`src/rtl/minus_pkg.sv`:
```
// Shared types and default parameters for the subtractor-chain launcher.
package minus_pkg;

    localparam int unsigned DEF_WIDTH       = 8;
    localparam int unsigned DEF_SYNC_STAGES = 2;
    localparam int unsigned DEF_TIMEOUT     = 255;

    typedef enum logic [1:0] {
        IDLE     = 2'd0,
        LAUNCH   = 2'd1,
        WAIT_FIN = 2'd2,
        DRAIN    = 2'd3
    } state_t;

endpackage

```
`src/rtl/fin_synchronizer.sv`:
```
// Multi-flop synchroniser bringing the asynchronous chain completion into clk.
module fin_synchronizer #(
    parameter int unsigned STAGES = 2
) (
    input  logic clk,
    input  logic rst,
    input  logic async_in,
    output logic sync_out
);

    logic [STAGES-1:0] sync_q;

    // Shift the raw input through STAGES flops; only the last one is used.
    always_ff @(posedge clk or posedge rst) begin
        if (rst) begin
            sync_q <= '0;
        end else begin
            sync_q <= {sync_q[STAGES-2:0], async_in};
        end
    end

    assign sync_out = sync_q[STAGES-1];

endmodule

```
`src/rtl/minus_launcher.sv`:
```
// Launches one operand set into an asynchronous ripple subtractor chain using a
// 4-phase bundled-data request, then captures the difference with a timeout.
module minus_launcher
    import minus_pkg::*;
#(
    parameter int unsigned WIDTH       = DEF_WIDTH,
    parameter int unsigned SYNC_STAGES = DEF_SYNC_STAGES,
    parameter int unsigned TIMEOUT     = DEF_TIMEOUT
) (
    input  logic             clk,
    input  logic             rst,
    input  logic             in_valid,
    output logic             in_ready,
    input  logic [WIDTH-1:0] in_a,
    input  logic [WIDTH-1:0] in_b,
    input  logic             in_bin,
    output logic [WIDTH-1:0] chain_x,
    output logic [WIDTH-1:0] chain_y,
    output logic             chain_cin,
    output logic             chain_req,
    input  logic             chain_fin,
    input  logic [WIDTH-1:0] chain_s,
    input  logic             chain_cout,
    output logic             out_valid,
    input  logic             out_ready,
    output logic [WIDTH-1:0] out_diff,
    output logic             out_borrow,
    output logic             out_timeout
);

    localparam int unsigned CNT_W = (TIMEOUT > 0) ? $clog2(TIMEOUT + 1) : 1;

    state_t           state;
    logic [CNT_W-1:0] cnt;
    logic             fin_sync;
    logic             hold_c;

    // chain_fin is only ever observed through this synchroniser
    fin_synchronizer #(
        .STAGES  (SYNC_STAGES)
    ) u_fin_sync (
        .clk     (clk),
        .rst     (rst),
        .async_in(chain_fin),
        .sync_out(fin_sync)
    );

    // Result still pending after this edge (no handshake this cycle).
    assign hold_c = out_valid && !out_ready;

    // Launcher FSM with registered chain request, result and in_ready.
    always_ff @(posedge clk or posedge rst) begin
        if (rst) begin
            state       <= IDLE;
            cnt         <= '0;
            chain_x     <= '0;
            chain_y     <= '0;
            chain_cin   <= 1'b0;
            chain_req   <= 1'b0;
            out_valid   <= 1'b0;
            out_diff    <= '0;
            out_borrow  <= 1'b0;
            out_timeout <= 1'b0;
            in_ready    <= 1'b0;
        end else begin
            if (out_valid && out_ready) begin
                out_valid   <= 1'b0;
                out_timeout <= 1'b0;
            end

            case (state)
                IDLE: begin
                    if (in_valid && in_ready) begin
                        chain_x   <= in_a;
                        chain_y   <= in_b;
                        chain_cin <= in_bin;
                        state     <= LAUNCH;
                        in_ready  <= 1'b0;
                    end else begin
                        in_ready  <= !hold_c;
                    end
                end

                LAUNCH: begin
                    // one cycle of data setup; never raise req until fin has returned to zero
                    in_ready <= 1'b0;
                    if (!fin_sync) begin
                        chain_req <= 1'b1;
                        cnt       <= '0;
                        state     <= WAIT_FIN;
                    end
                end

                WAIT_FIN: begin
                    in_ready <= 1'b0;
                    if (fin_sync || (cnt == CNT_W'(TIMEOUT))) begin
                        out_diff    <= chain_s;
                        out_borrow  <= chain_cout;
                        out_valid   <= 1'b1;
                        out_timeout <= !fin_sync;
                        chain_req   <= 1'b0;
                        state       <= DRAIN;
                    end else begin
                        cnt <= cnt + CNT_W'(1);
                    end
                end

                DRAIN: begin
                    chain_req <= 1'b0;
                    if (!fin_sync) begin
                        state    <= IDLE;
                        in_ready <= !hold_c;
                    end else begin
                        in_ready <= 1'b0;
                    end
                end

                default: begin
                    state     <= IDLE;
                    chain_req <= 1'b0;
                    in_ready  <= 1'b0;
                end
            endcase
        end
    end

endmodule

```
`config.mk`:
```
export PLATFORM = ihp-sg13g2
export DESIGN_NAME = minus_launcher
export DESIGN_NICKNAME = d
export VERILOG_FILES = /design/src/rtl/minus_pkg.sv /design/src/rtl/fin_synchronizer.sv /design/src/rtl/minus_launcher.sv
export SDC_FILE = /design/constraint.sdc
export NUM_CORES = 1
export LEC_CHECK = 0
export BUFFER_PORTS_ARGS = -buffer_cell sg13g2_buf_2
export CELL_PAD_IN_SITES_DETAIL_PLACEMENT = 1
export CELL_PAD_IN_SITES_GLOBAL_PLACEMENT = 2
export CORE_MARGIN = 24
export CORE_UTILIZATION = 35
export DETAILED_ROUTE_END_ITERATION = 6
export PLACE_DENSITY = 0.79
export SYNTH_ARGS = -nofsm -noshare
export SYNTH_HDL_FRONTEND = slang
export SYNTH_SLANG_ARGS = --single-unit
```
`constraint.sdc`:
```
create_clock -name clk -period 1.36 [get_ports clk]
set_input_delay 0.204 -clock clk [delete_from_list [all_inputs] [get_ports clk]]
set_output_delay 0.204 -clock clk [all_outputs]
set_load 0.01 [all_outputs]
```
==> Word level (Yosys, flattened, before mapping) <==
Cells that the tools add are included.
{ "word_totals": {"out_inout_bits": 30, "reg_bits": 42} }
{ "op_classes": {"mux": 20, "eq_ne": 9, "addsub": 1, "reduce_logical": 16} }
{ "op_table": {"columns": ["operator", "count"], "rows": [
  ["8-bit 2-to-1 mux", 2],
  ["8-bit one-hot mux with 2 select lines", 1],
  ["1-bit 2-to-1 mux", 10],
  ["2-bit != test, second input constant", 5],
  ["8-bit by 1-bit adder with 8-bit output, second input constant", 1],
  ["8-bit == test, second input constant", 1],
  ["2-bit 2-to-1 mux", 4],
  ["2-bit one-hot mux with 4 select lines", 1],
  ["1-bit one-hot mux with 3 select lines", 2],
  ["3-bit AND reduction", 2],
  ["2-bit == test, second input constant", 2],
  ["2-bit AND reduction", 2],
  ["4-bit AND reduction", 1],
  ["1-bit logical AND", 3],
  ["1-bit zero test", 3],
  ["3-bit nonzero test", 1],
  ["2-bit by 1-bit == test with 1-bit output, second input constant", 1],
  ["2-bit zero test", 1],
  ["2-bit nonzero test", 1],
  ["2-bit OR reduction", 1],
  ["1-bit logical OR", 1]
]} }

==> Longest topological paths before layout <==
Gate-level depths: netlist (run 1).
{ "depth": {"word_depth": 5, "depth_mapped": 5, "depth_no_buf": 4} }

==> Cells and area by module <==
From an unflattened synthesis (run 1), not the netlist that was laid out.
{ "hier_totals": {"hier_cells": 147, "hier_area_um2": 3289.3} }
{ "by_module_without_submodules": {"columns": ["module", "cells_each", "n_inst", "area_per_inst_um2"], "rows": [
  ["minus_launcher", 144, 1, 3184.1],
  ["fin_synchronizer", 3, 1, 105.2]
]} }

==> Worst setup path before layout (run 1) <==
No wires, ideal clock.
{ "synth_timing": {"path_kind": "flip-flop to flip-flop", "from": "register state[0]", "to": "register chain_cin", "t_arrival_ps": 839, "slack_ps": 399, "stages_incl_launch_ff": 6, "setup_ps": 122, "n_path_buf": 2, "cell_sequence": "dfrbpq_1 > nor2_1 > nor2b_1 > buf_2 > buf_4 > mux2_1"} }
{ "synth_via": {"elab_chain_cells": 2} }
{ "synth_lines": {"columns": ["item", "line", "rtl"], "rows": [
  ["start, declared", "minus_launcher.sv:33", "state_t state;"],
  ["start signal, assigned", "minus_launcher.sv:54", "state <= IDLE;"],
  ["start signal, assigned", "minus_launcher.sv:77", "state <= LAUNCH;"],
  ["start signal, assigned", "minus_launcher.sv:90", "state <= WAIT_FIN;"],
  ["2-bit zero test", "minus_launcher.sv:71", "case (state)"],
  ["2-bit AND reduction (no source line)", null, null],
  ["end signal, assigned", "minus_launcher.sv:76", "chain_cin <= in_bin;"],
  ["end, declared", "minus_launcher.sv:19", "output logic chain_cin,"]
]} }
No other way between the ends.
A chain may end at the register's enable or synchronous reset.

==> Worst setup path after layout (run 1) <==
{ "layout_timing": {"from": "register cnt[0]", "to": "register out_diff[2]"} }
{ "layout_via": {"elab_chain_cells": 3} }
{ "layout_lines": {"columns": ["item", "line", "rtl"], "rows": [
  ["start, declared", "minus_launcher.sv:34", "logic [CNT_W-1:0] cnt;"],
  ["start signal, assigned", "minus_launcher.sv:104", "cnt <= cnt + CNT_W'(1);"],
  ["8-bit == test", "minus_launcher.sv:96", "if (fin_sync || (cnt == CNT_W'(TIMEOUT))) begin"],
  ["1-bit logical OR", "minus_launcher.sv:96", null],
  ["2-bit AND reduction (no source line)", null, null],
  ["end signal, assigned", "minus_launcher.sv:97", "out_diff <= chain_s;"],
  ["end, declared", "minus_launcher.sv:26", "output logic [WIDTH-1:0] out_diff,"]
]} }
No other way between the ends.

==> results of run 1 <==
## worst register-to-register path: stages, from the launching register on
cell	delay [ns]
dfrbpq_1	0.23
nand3_1	0.20
nor3_2	0.13
o21ai_1	0.15
buf_1	0.22
mux2_1	0.18
## worst max path at each step
stage	start	endpoint	slack (ns)	cells after the start
3_3_place_gp	state[0]	chain_y[3]	0.24	5
6_report	cnt[0]	out_diff[2]	0.14	5
3_5_place_dp	cnt[0]	out_diff[7]	0.20	5
4_1_cts	cnt[0]	out_borrow	0.15	5
5_1_grt	state[1]	cnt[5]	0.06	5
2_1_floorplan	rst	chain_cin	0.22	1
## synth_stat cells, drive strengths merged
cell	number	area [µm²]
a21oi	6	54.4
a221oi	3	43.5
a22oi	3	32.5
and2	3	27.2
and3	1	12.7
and4	2	29.0
buf	6	78.0
dfrbpq	42	2060
inv	7	38.1
mux2	28	508
nand2	4	29.0
nand2b	2	18.1
nand3	5	45.4
nor2	7	50.8
nor2b	5	45.4
nor3	6	68.9
nor4	1	10.9
o21ai	6	54.4
or2	2	18.1
xnor2	1	14.5
## power breakdown
| group | internal, W | switching (W) | total (W) |
|---|---|---|---|
| registers | 0.00232 | 0.000188 | 0.00251 |
| clock network | 0.000256 | 0.000287 | 0.000544 |
| logic | 0.000554 | 0.000457 | 0.00101 |
## per-stage QoR
step                      std cells  utilization [%]  setup WS, ns
final                           227             46.1         0.136
after CTS                       227             46.1         0.146
after floorplan                 140                -         0.216
after detailed placement        212             44.2         0.196
after global routing            227             46.1        0.0588
after global placement          212             44.2         0.243
## cell families (layout without fill, tap and decap cells)
logic type	count (synthesis)	after routing	share of synthesized area (%)
multiplexers	28	28	15.7
AO/OA/AOI/OAI	18	18	5.71
XOR/XNOR	1	1	0.448
flip-flops	42	42	63.6
buffers and inverters	13	100	3.59
AND/OR/NAND/NOR	38	38	11.0
## placed cells by master (no fill, tap or decap), drive strengths merged
cell type,n
nor2b,5
mux2,28
nand2,4
a221oi,3
a21oi,6
nand3,5
inv,13
xnor2,1
o21ai,6
and4,2
buf,87
nand2b,2
nor3,6
nor2,7
and3,1
a22oi,3
and2,3
dfrbpq,42
or2,2
nor4,1
## per-layer routing
layer / vias up / share of wire [%]
Metal1: 698 / -
Metal2: 595 / 54
Metal3: 11 / 45
Metal4: 0 / 0.98
Metal5: - / 0
## final cells by class
type / instances / area (µm²)
Clock buffer: 9 / 131
Clock inverter: 6 / 32.7
Fill cell: 569 / 4690
Inverter: 7 / 38.1
Multi-Input combinational cell: 85 / 1060
Sequential cell: 42 / 2060
Timing Repair Buffer: 78 / 693
## registers in the layout, summed over array words and instances, names as in the netlist
signal,count
u_fin_sync.sync_q,2
chain_req,1
out_timeout,1
out_borrow,1
out_diff,8
cnt,8
in_ready,1
state,2
out_valid,1
chain_y,8
chain_cin,1
chain_x,8
==> reports/results.txt, run 1 <==
Status: complete, no violations
Ant diodes: 0
R2r endpoint: out_diff[2]
Hold path start: chain_fin
Cell breakdown of the critical path: nand3_1 > nor3_2 > o21ai_1 > buf_1 > mux2_1
Clock-pin slew on the worst setup and hold paths: 0.05 ns
Crit path DAT: 1.33 ns
Setup bufs post-CTS: 0
Mapped Nets: 171
Design Area, Final: 0.00402 mm²
Share of cells above drive strength 1: 32.2%
Final #Nets: 254
DP HPWL: 5780 µm
Crit share post-route: 90.0%
Seq/Total Area, Yosys: 63.6%
Hold Path Stages: 1
Max-fanout violation count: 0
CP max stage delay: 0.23 ns
Slew @ Worst Pin: 0.237 ns
GRT Max-Usage Layer: Metal2
F_max: 0.817 GHz
# Taps: 0
Initial antenna violation count: 0
Worst skew pair latency: 0.23 ns
Flop2flop setup slack: 0.14 ns
Total gr overflow: 0
Synth unique cells: 24
Max_slew headroom: 90.6%
Worst reg-to-reg path cell count: 5
Drt drc: 0
Critical Path RT: 1.47 ns
Final Hold Fails: 0
Metal2 Usage GRT: 12.2%
Vias per cell: 5.74
Die X: 144 µm
H-tree depth: 3
Die ar.: 0.0208 mm²
First-pass GRT wire length: 10,800 µm
Hold buffer count at CTS: 0
Cell family with most CP delay: simple AND/OR/NAND/NOR gates
Metal4 usage in global routing: 0.107%
Wl on Metal2: 3880 µm
Post-CTS sizing: 0
CORE AREA: 0.00871 mm²
Starting Density: 37.2%
Max Cap Violations: 0
Root Driver: buf_4
Top Ports: 61
Metal3 WL: 3170 µm
Largest net degree at the start of global routing: 9
Yosys warning count: 1
Syn Area/Cell: 23.1 µm²
Placement Rows: 24
RSZ-0062 raised after global routing: no
TritonCTS buffer count: 9
Setup_tns: 0 ns
CP Capture Type: flip-flop
Placer Congestion: 0.552
PnR Total Power: 0.00407 W
Routed wire length: 7130 µm
Port bufs: 60
Crit-path max FO: 8
Critical path class: flip-flop to flip-flop
CTS tree: done
Metal4 WL: 70 µm
Number of global-route vias before repair: 1,495
Placed inst area: 0.00385 mm²
Hold WC Path Type: input pin to flip-flop
Vias: 1,304
Pleak: 298 nW
Slowest CP cell: dfrbpq_1
Worst Hold Path EP: u_fin_sync.sync_q[0]
Die height: 144 µm
Initial drt markers: 54
CTS Buffer Depth: 2
Sinks on Clock Net: 42
Syn Std Cell Area: 0.00324 mm²
Period minus WS final: 1.22 ns
Reg2reg start: cnt[0]
Pins Over Slew Limit: 0
Synthesis-stage register bit count: 42
WHS: 0.0659 ns
Clock Skew: 0.00611 ns
Antenna Nets Post-Route: 0
Post-Synthesis Cells: 140
WL per Instance: 31.4 µm
Metal3 Use GR: 7.41%
Final setup viols: 0
Total track usage: 4.78%
Pwr dens: 1010 mW/mm²
Pre-antenna DRT Iters: 4
CP Buf/Inv Count: 1
Layout area overhead: 24.0%
Worst VDD drop: 9960 µV
Worst setup SP type: flip-flop
Note: power is estimated with default switching activity, not from simulation.
==> inputs of run 2 (changes only) <==
==> constraint.sdc (replaced) <==
create_clock -name clk -period 1.36 [get_ports clk]
set_input_delay 0.068 -clock clk [delete_from_list [all_inputs] [get_ports clk]]
set_output_delay 0.068 -clock clk [all_outputs]
set_load 0.01 [all_outputs]
==> reports/results.txt, run 2 (synthesized netlist as in run 1, its figures left out) <==
Pleak: 296 nW (-0.70%)
Vias per cell: 5.69 (-0.90%)
Die X: 144 µm (unchanged)
TritonCTS buffer count: 9 (unchanged)
Layout area overhead: 24.9%
Placement Rows: 24 (unchanged)
Cell Count Post-Placement: 209 (-1.4%)
Max Cap Violations: 0 (unchanged)
Design Area, Final: 0.00404 mm² (+0.68%)
Routed wire length: 6920 µm (-2.8%)
Largest net degree at the start of global routing: 9 (unchanged)
Final cell count without fillers: 228 (+0.44%)
CORE AREA: 0.00871 mm² (unchanged)
CTS Buffer Depth: 2 (unchanged)
Die height: 144 µm (unchanged)
WL per Instance: 30.4 µm (-3.3%)
Ant diodes: 0 (unchanged)
Reg2reg start: state[1]
RSZ-0062 raised after global routing: no
First-pass GRT wire length: 10,700 µm (-1.5%)
Crit-path max FO: 7 (-1)
Number of global-route vias before repair: 1,508 (+0.87%)
Placer Congestion: 0.556 (+0.69%)
F_max: 0.846 GHz (+3.5%)
Pwr dens: 1000 mW/mm² (-1.1%)
Fin util: 46.4% (+0.31 points)
Crit share post-route: 86.9% (-3.0 points)
Initial antenna violation count: 0 (unchanged)
Status: complete, no violations
DP HPWL: 5680 µm (-1.8%)
Sinks on Clock Net: 42 (unchanged)
Slew @ Worst Pin: 0.228 ns (-0.00855 ns)
Clock-pin slew on the worst setup and hold paths: 0.04 ns (about the same)
Max-fanout violation count: 0 (unchanged)
Crit path DAT: 1.29 ns (-0.04 ns)
Share of cells above drive strength 1: 31.6% (-0.58 points)
Pins Over Slew Limit: 0 (unchanged)
Placed inst area: 0.00381 mm² (-0.99%)
Final #Nets: 255 (+0.39%)
Die ar.: 0.0208 mm² (unchanged)
Antenna Nets Post-Route: 0 (unchanged)
Most common cell after layout, fill and taps aside: buf_2
Hold WC Path Type: input pin to flip-flop
Setup_tns: 0 ns (unchanged)
CP Capture Type: flip-flop
Fillers: 572 (+0.53%)
Worst skew pair latency: 0.23 ns (about the same)
Clock Skew: 0.00358 ns (-0.00253 ns)
Initial drt markers: 89 (+65%)
Port bufs: 60 (unchanged)
Drt drc: 0 (unchanged)
Worst setup SP type: flip-flop
Top Ports: 61 (unchanged)
Total track usage: 4.71% (-0.070 points)
# Taps: 0 (unchanged)
Root Driver: buf_4
Final Hold Fails: 0 (unchanged)
Post-CTS sizing: 0 (unchanged)
H-tree depth: 3 (unchanged)
Final setup viols: 0 (unchanged)
Pre-antenna DRT Iters: 4 (unchanged)
Worst VDD drop: 8410 µV (-16%)
Starting Density: 37.2% (unchanged)
Vias: 1,298 (-0.46%)
Period minus WS final: 1.18 ns (-0.0413 ns)
Hold path start: in_b[6]
Most frequent cells in the layout: 61 x buf_2, 42 x dfrbpq_1, 28 x mux2_1
Critical Path RT: 1.47 ns (about the same)
Critical path class: flip-flop to flip-flop
Critical Path Source: state[1]
CTS tree: done
Max_slew headroom: 90.9% (+0.34 points)
Total gr overflow: 0 (unchanged)
-- run 2: cell count changes in the layout (fill, tap and decap cells not counted), sizes merged --
| cell | before | now |
|---|---|---|
| buf | 87 | 84 |
| dlygate4sd3 | 0 | 4 |
-- run 2: what timing repair did --
action                                  in CTS  in global routing
hold endpoints to repair                     2                  2
setup buffers                                0                  0
hold buffers                                 2                  2
endpoints found under the setup margin       0                  0
-- run 2: final timing paths --
path	to	slack [ns]	depth (start not counted)
min reg2reg	u_fin_sync.sync_q[1]	0.20	0
min	chain_y[6]	0.03	2
max in group asynchronous	out_diff[2]	0.74	4
max reg2reg	cnt[5]	0.18	5
max	cnt[5]	0.18	5
min in group asynchronous	chain_x[7]	0.12	2
-- run 2: metal layers --
metal	up-vias	track usage, %	wire length (µm)
Metal4	0	0	31
Metal5	-	0	0
Metal2	597	11.4	3720
Metal3	6	7.85	3170
Metal1	695	-	-
-- run 2: cell type report --
| cell class | instances | area, µm² | area share, % |
|---|---|---|---|
| flip-flops and latches | 42 | 2060 | 50.9 |
| multi-input cells | 85 | 1060 | 26.3 |
| clock inverters | 6 | 32.7 | 0.808 |
| repair buffers | 79 | 720 | 17.8 |
| inverters | 7 | 38.1 | 0.943 |
| clock buffers | 9 | 131 | 3.23 |
-- run 2: worst max-delay path: stages (launching register included) --
cell and delay [ns]:
dfrbpq_1 0.24, buf_1 0.16, nand2b_1 0.14, nor3_2 0.21, nand3_1 0.16, mux2_1 0.16
-- run 2: power by group --
part	switching [W]	internal (W)
sequential	0.000186	0.00232
combinational	0.000444	0.000556
clock	0.000283	0.000256
-- run 2: per-stage QoR --
stage	hold slack (ns)	power [W]	worst slack, ns
after CTS	0.0133	0.00411	0.176
after detailed placement	0.160	0.00356	0.187
final	0.0318	0.00405	0.178
after global placement	0.160	0.00351	0.249
after floorplan	0.100	0.00308	0.352
after global routing	0.00611	0.00428	0.0448
==> inputs of run 3 (changes only) <==
--- a/config.mk
+++ b/config.mk
@@ -12,6 +12,7 @@
 export CORE_UTILIZATION = 35
 export DETAILED_ROUTE_END_ITERATION = 6
 export PLACE_DENSITY = 0.79
+export SLEW_MARGIN = 20
 export SYNTH_ARGS = -nofsm -noshare
 export SYNTH_HDL_FRONTEND = slang
 export SYNTH_SLANG_ARGS = --single-unit
==> constraint.sdc (replaced) <==
create_clock -name clk -period 1.14 [get_ports clk]
set_input_delay 0.057 -clock clk [delete_from_list [all_inputs] [get_ports clk]]
set_output_delay 0.057 -clock clk [all_outputs]
set_load 0.01 [all_outputs]
==> reports/results.txt, run 3 (synthesized netlist as in run 1, its figures left out) <==
CP Capture Type: flip-flop
F_max: 0.889 GHz (+5.1%)
Port bufs: 60 (unchanged)
Register area: 0.00206 mm² (about the same)
Sinks on Clock Net: 42 (unchanged)
Placer Congestion: 0.545 (-1.9%)
Most common cell after layout, fill and taps aside: buf_2
Drt drc: 0 (unchanged)
Slew @ Worst Pin: 0.251 ns (+0.0232 ns)
Pre-antenna DRT Iters: 4 (unchanged)
Max-fanout violation count: 0 (unchanged)
Worst setup SP type: flip-flop
Worst skew pair latency: 0.23 ns (about the same)
Wl on Metal2: 4020 µm (+8.1%)
Setup_tns: 0 ns (unchanged)
Vias: 1,343 (+3.5%)
Top Ports: 61 (unchanged)
Area of the multi-input gates: 0.00106 mm² (unchanged)
Max Cap Violations: 0 (unchanged)
Pre-CTS setup slack: 0.0364 ns (-0.151 ns)
Total gr overflow: 0 (unchanged)
Worst VDD drop: 9270 µV (+10%)
Die height: 144 µm (unchanged)
Placement Rows: 24 (unchanged)
CORE AREA: 0.00871 mm² (unchanged)
H-tree depth: 3 (unchanged)
DP HPWL: 5650 µm (-0.49%)
Layout area overhead: 28.1%
P_sw: 0.00110 W (+21%)
Final #Nets: 262 (+2.7%)
TritonCTS buffer count: 9 (unchanged)
Clock Skew: 0.00650 ns (+0.00291 ns)
Ant diodes: 0 (unchanged)
Total track usage: 4.69% (-0.019 points)
Period minus WS final: 1.13 ns (-0.0571 ns)
Final setup viols: 0 (unchanged)
Cell Count Post-Placement: 211 (+0.96%)
Initial drt markers: 33 (-63%)
Share of cells above drive strength 1: 33.2% (+1.6 points)
Pwr dens: 1170 mW/mm² (+17%)
Antenna Nets Post-Route: 0 (unchanged)
Crit share post-route: 98.7% (+12 points)
Root Driver: buf_4
Starting Density: 37.2% (unchanged)
Metal3 WL: 3130 µm (-1.5%)
Critical Path RT: 1.26 ns (-0.21 ns)
Largest net degree at the start of global routing: 9 (unchanged)
Switch share: 22.6% (+0.075 points)
Top layer used by detailed routing: Metal4
Power share of the clock group: 13.1% (-0.2 points)
Number of global-route vias before repair: 1,496 (-0.80%)
Int Pwr: 0.00377 W (+20%)
Critical path class: flip-flop to flip-flop
Final cell count without fillers: 235 (+3.1%)
Clock-pin slew on the worst setup and hold paths: 0.05 ns (about the same)
CTS Buffer Depth: 2 (unchanged)
First-pass GRT wire length: 10,700 µm (+0.20%)
# Taps: 0 (unchanged)
Initial antenna violation count: 0 (unchanged)
Pleak: 291 nW (-1.9%)
Crit-path max FO: 7 (unchanged)
Final Hold Fails: 0 (unchanged)
Hold WC Path Type: input pin to flip-flop
Pins Over Slew Limit: 0 (unchanged)
Max_slew headroom: 90.0% (-0.93 points)
Crit path DAT: 1.24 ns (-0.05 ns)
Fillers: 568 (-0.70%)
Vias per cell: 5.71 (+0.38%)
Most frequent cells in the layout: 63 x buf_2, 41 x dfrbpq_1, 28 x mux2_1
CTS tree: done
Routed wire length: 7210 µm (+4.1%)
RSZ-0062 raised after global routing: yes
Status: complete, no violations
WL per Instance: 30.7 µm (+0.99%)
Placed inst area: 0.00384 mm² (+0.67%)
Die X: 144 µm (unchanged)
Logic pwr share: 25.3% (+0.6 points)
Fin worst setup slack: 0.0148 ns (-0.163 ns)
Die ar.: 0.0208 mm² (unchanged)
Metal4 WL: 60 µm (+94%)
Sequential share of power: 61.6% (-0.4 points)
Design Area, Final: 0.00415 mm² (+2.6%)
-- run 3: repair_timing --
action                                  4_1_cts  5_1_grt
hold endpoints to repair                      2        4
setup buffers                                 0        3
resized for setup                             0        3
hold buffers                                  2        4
endpoints found under the setup margin        0       15
-- run 3: worst paths after layout --
| check | depth (start not counted) | from | slack, ns | to |
|---|---|---|---|---|
| min reg2reg | 0 | u_fin_sync.sync_q[0] | 0.20 | u_fin_sync.sync_q[1] |
| max | 6 | cnt[1] | 0.01 | cnt[5] |
| min | 2 | in_a[4] | 0.02 | chain_x[4] |
| max in group asynchronous | 4 | rst | 0.65 | chain_y[2] |
| max reg2reg | 6 | cnt[1] | 0.01 | cnt[5] |
| min in group asynchronous | 2 | rst | 0.15 | out_diff[1] |
-- run 3: layout make-up --
cell class	count	area share, %
Sequential cell	42	49.6
Multi-Input combinational cell	85	25.6
Timing Repair Buffer	86	19.9
Clock buffer	9	3.15
Inverter	7	0.919
Clock inverter	6	0.787
-- run 3: power by group through the flow --
| stage | Clock, W | Combinational [W] | Sequential [W] |
|---|---|---|---|
| final | 0.000635 | 0.00123 | 0.00300 |
| after global routing | 0.000721 | 0.00136 | 0.00305 |
| after CTS | 0.000656 | 0.00125 | 0.00300 |
| after detailed placement | 0 | 0.00125 | 0.00301 |
| after global placement | 0 | 0.00120 | 0.00299 |
| after floorplan | 0 | 0.000605 | 0.00307 |
-- run 3: metrics by stage --
step / power, W / util, % / hold WS, ns
final: 0.00487 / 47.6 / 0.0207
after global routing: 0.00514 / 47.6 / 0.000340
after CTS: 0.00490 / 46.3 / 0.00807
after detailed placement: 0.00426 / 44.1 / 0.149
after global placement: 0.00420 / 44.1 / 0.149
after floorplan: 0.00367 / - / 0.0892
-- run 3: metal layers --
layer / global-route usage, % / vias to the layer above
Metal1: - / 714
Metal2: 11.7 / 617
Metal3: 7.54 / 12
Metal4: 0 / 0
Metal5: 0 / -
-- run 3: worst max-delay path: stages (launching register included) --
cell and delay [ns]:
dfrbpq_1 0.22, nand3_1 0.17, buf_1 0.12, nor3_2 0.11
buf_8 0.11, nand3_1 0.12, mux2_1 0.16
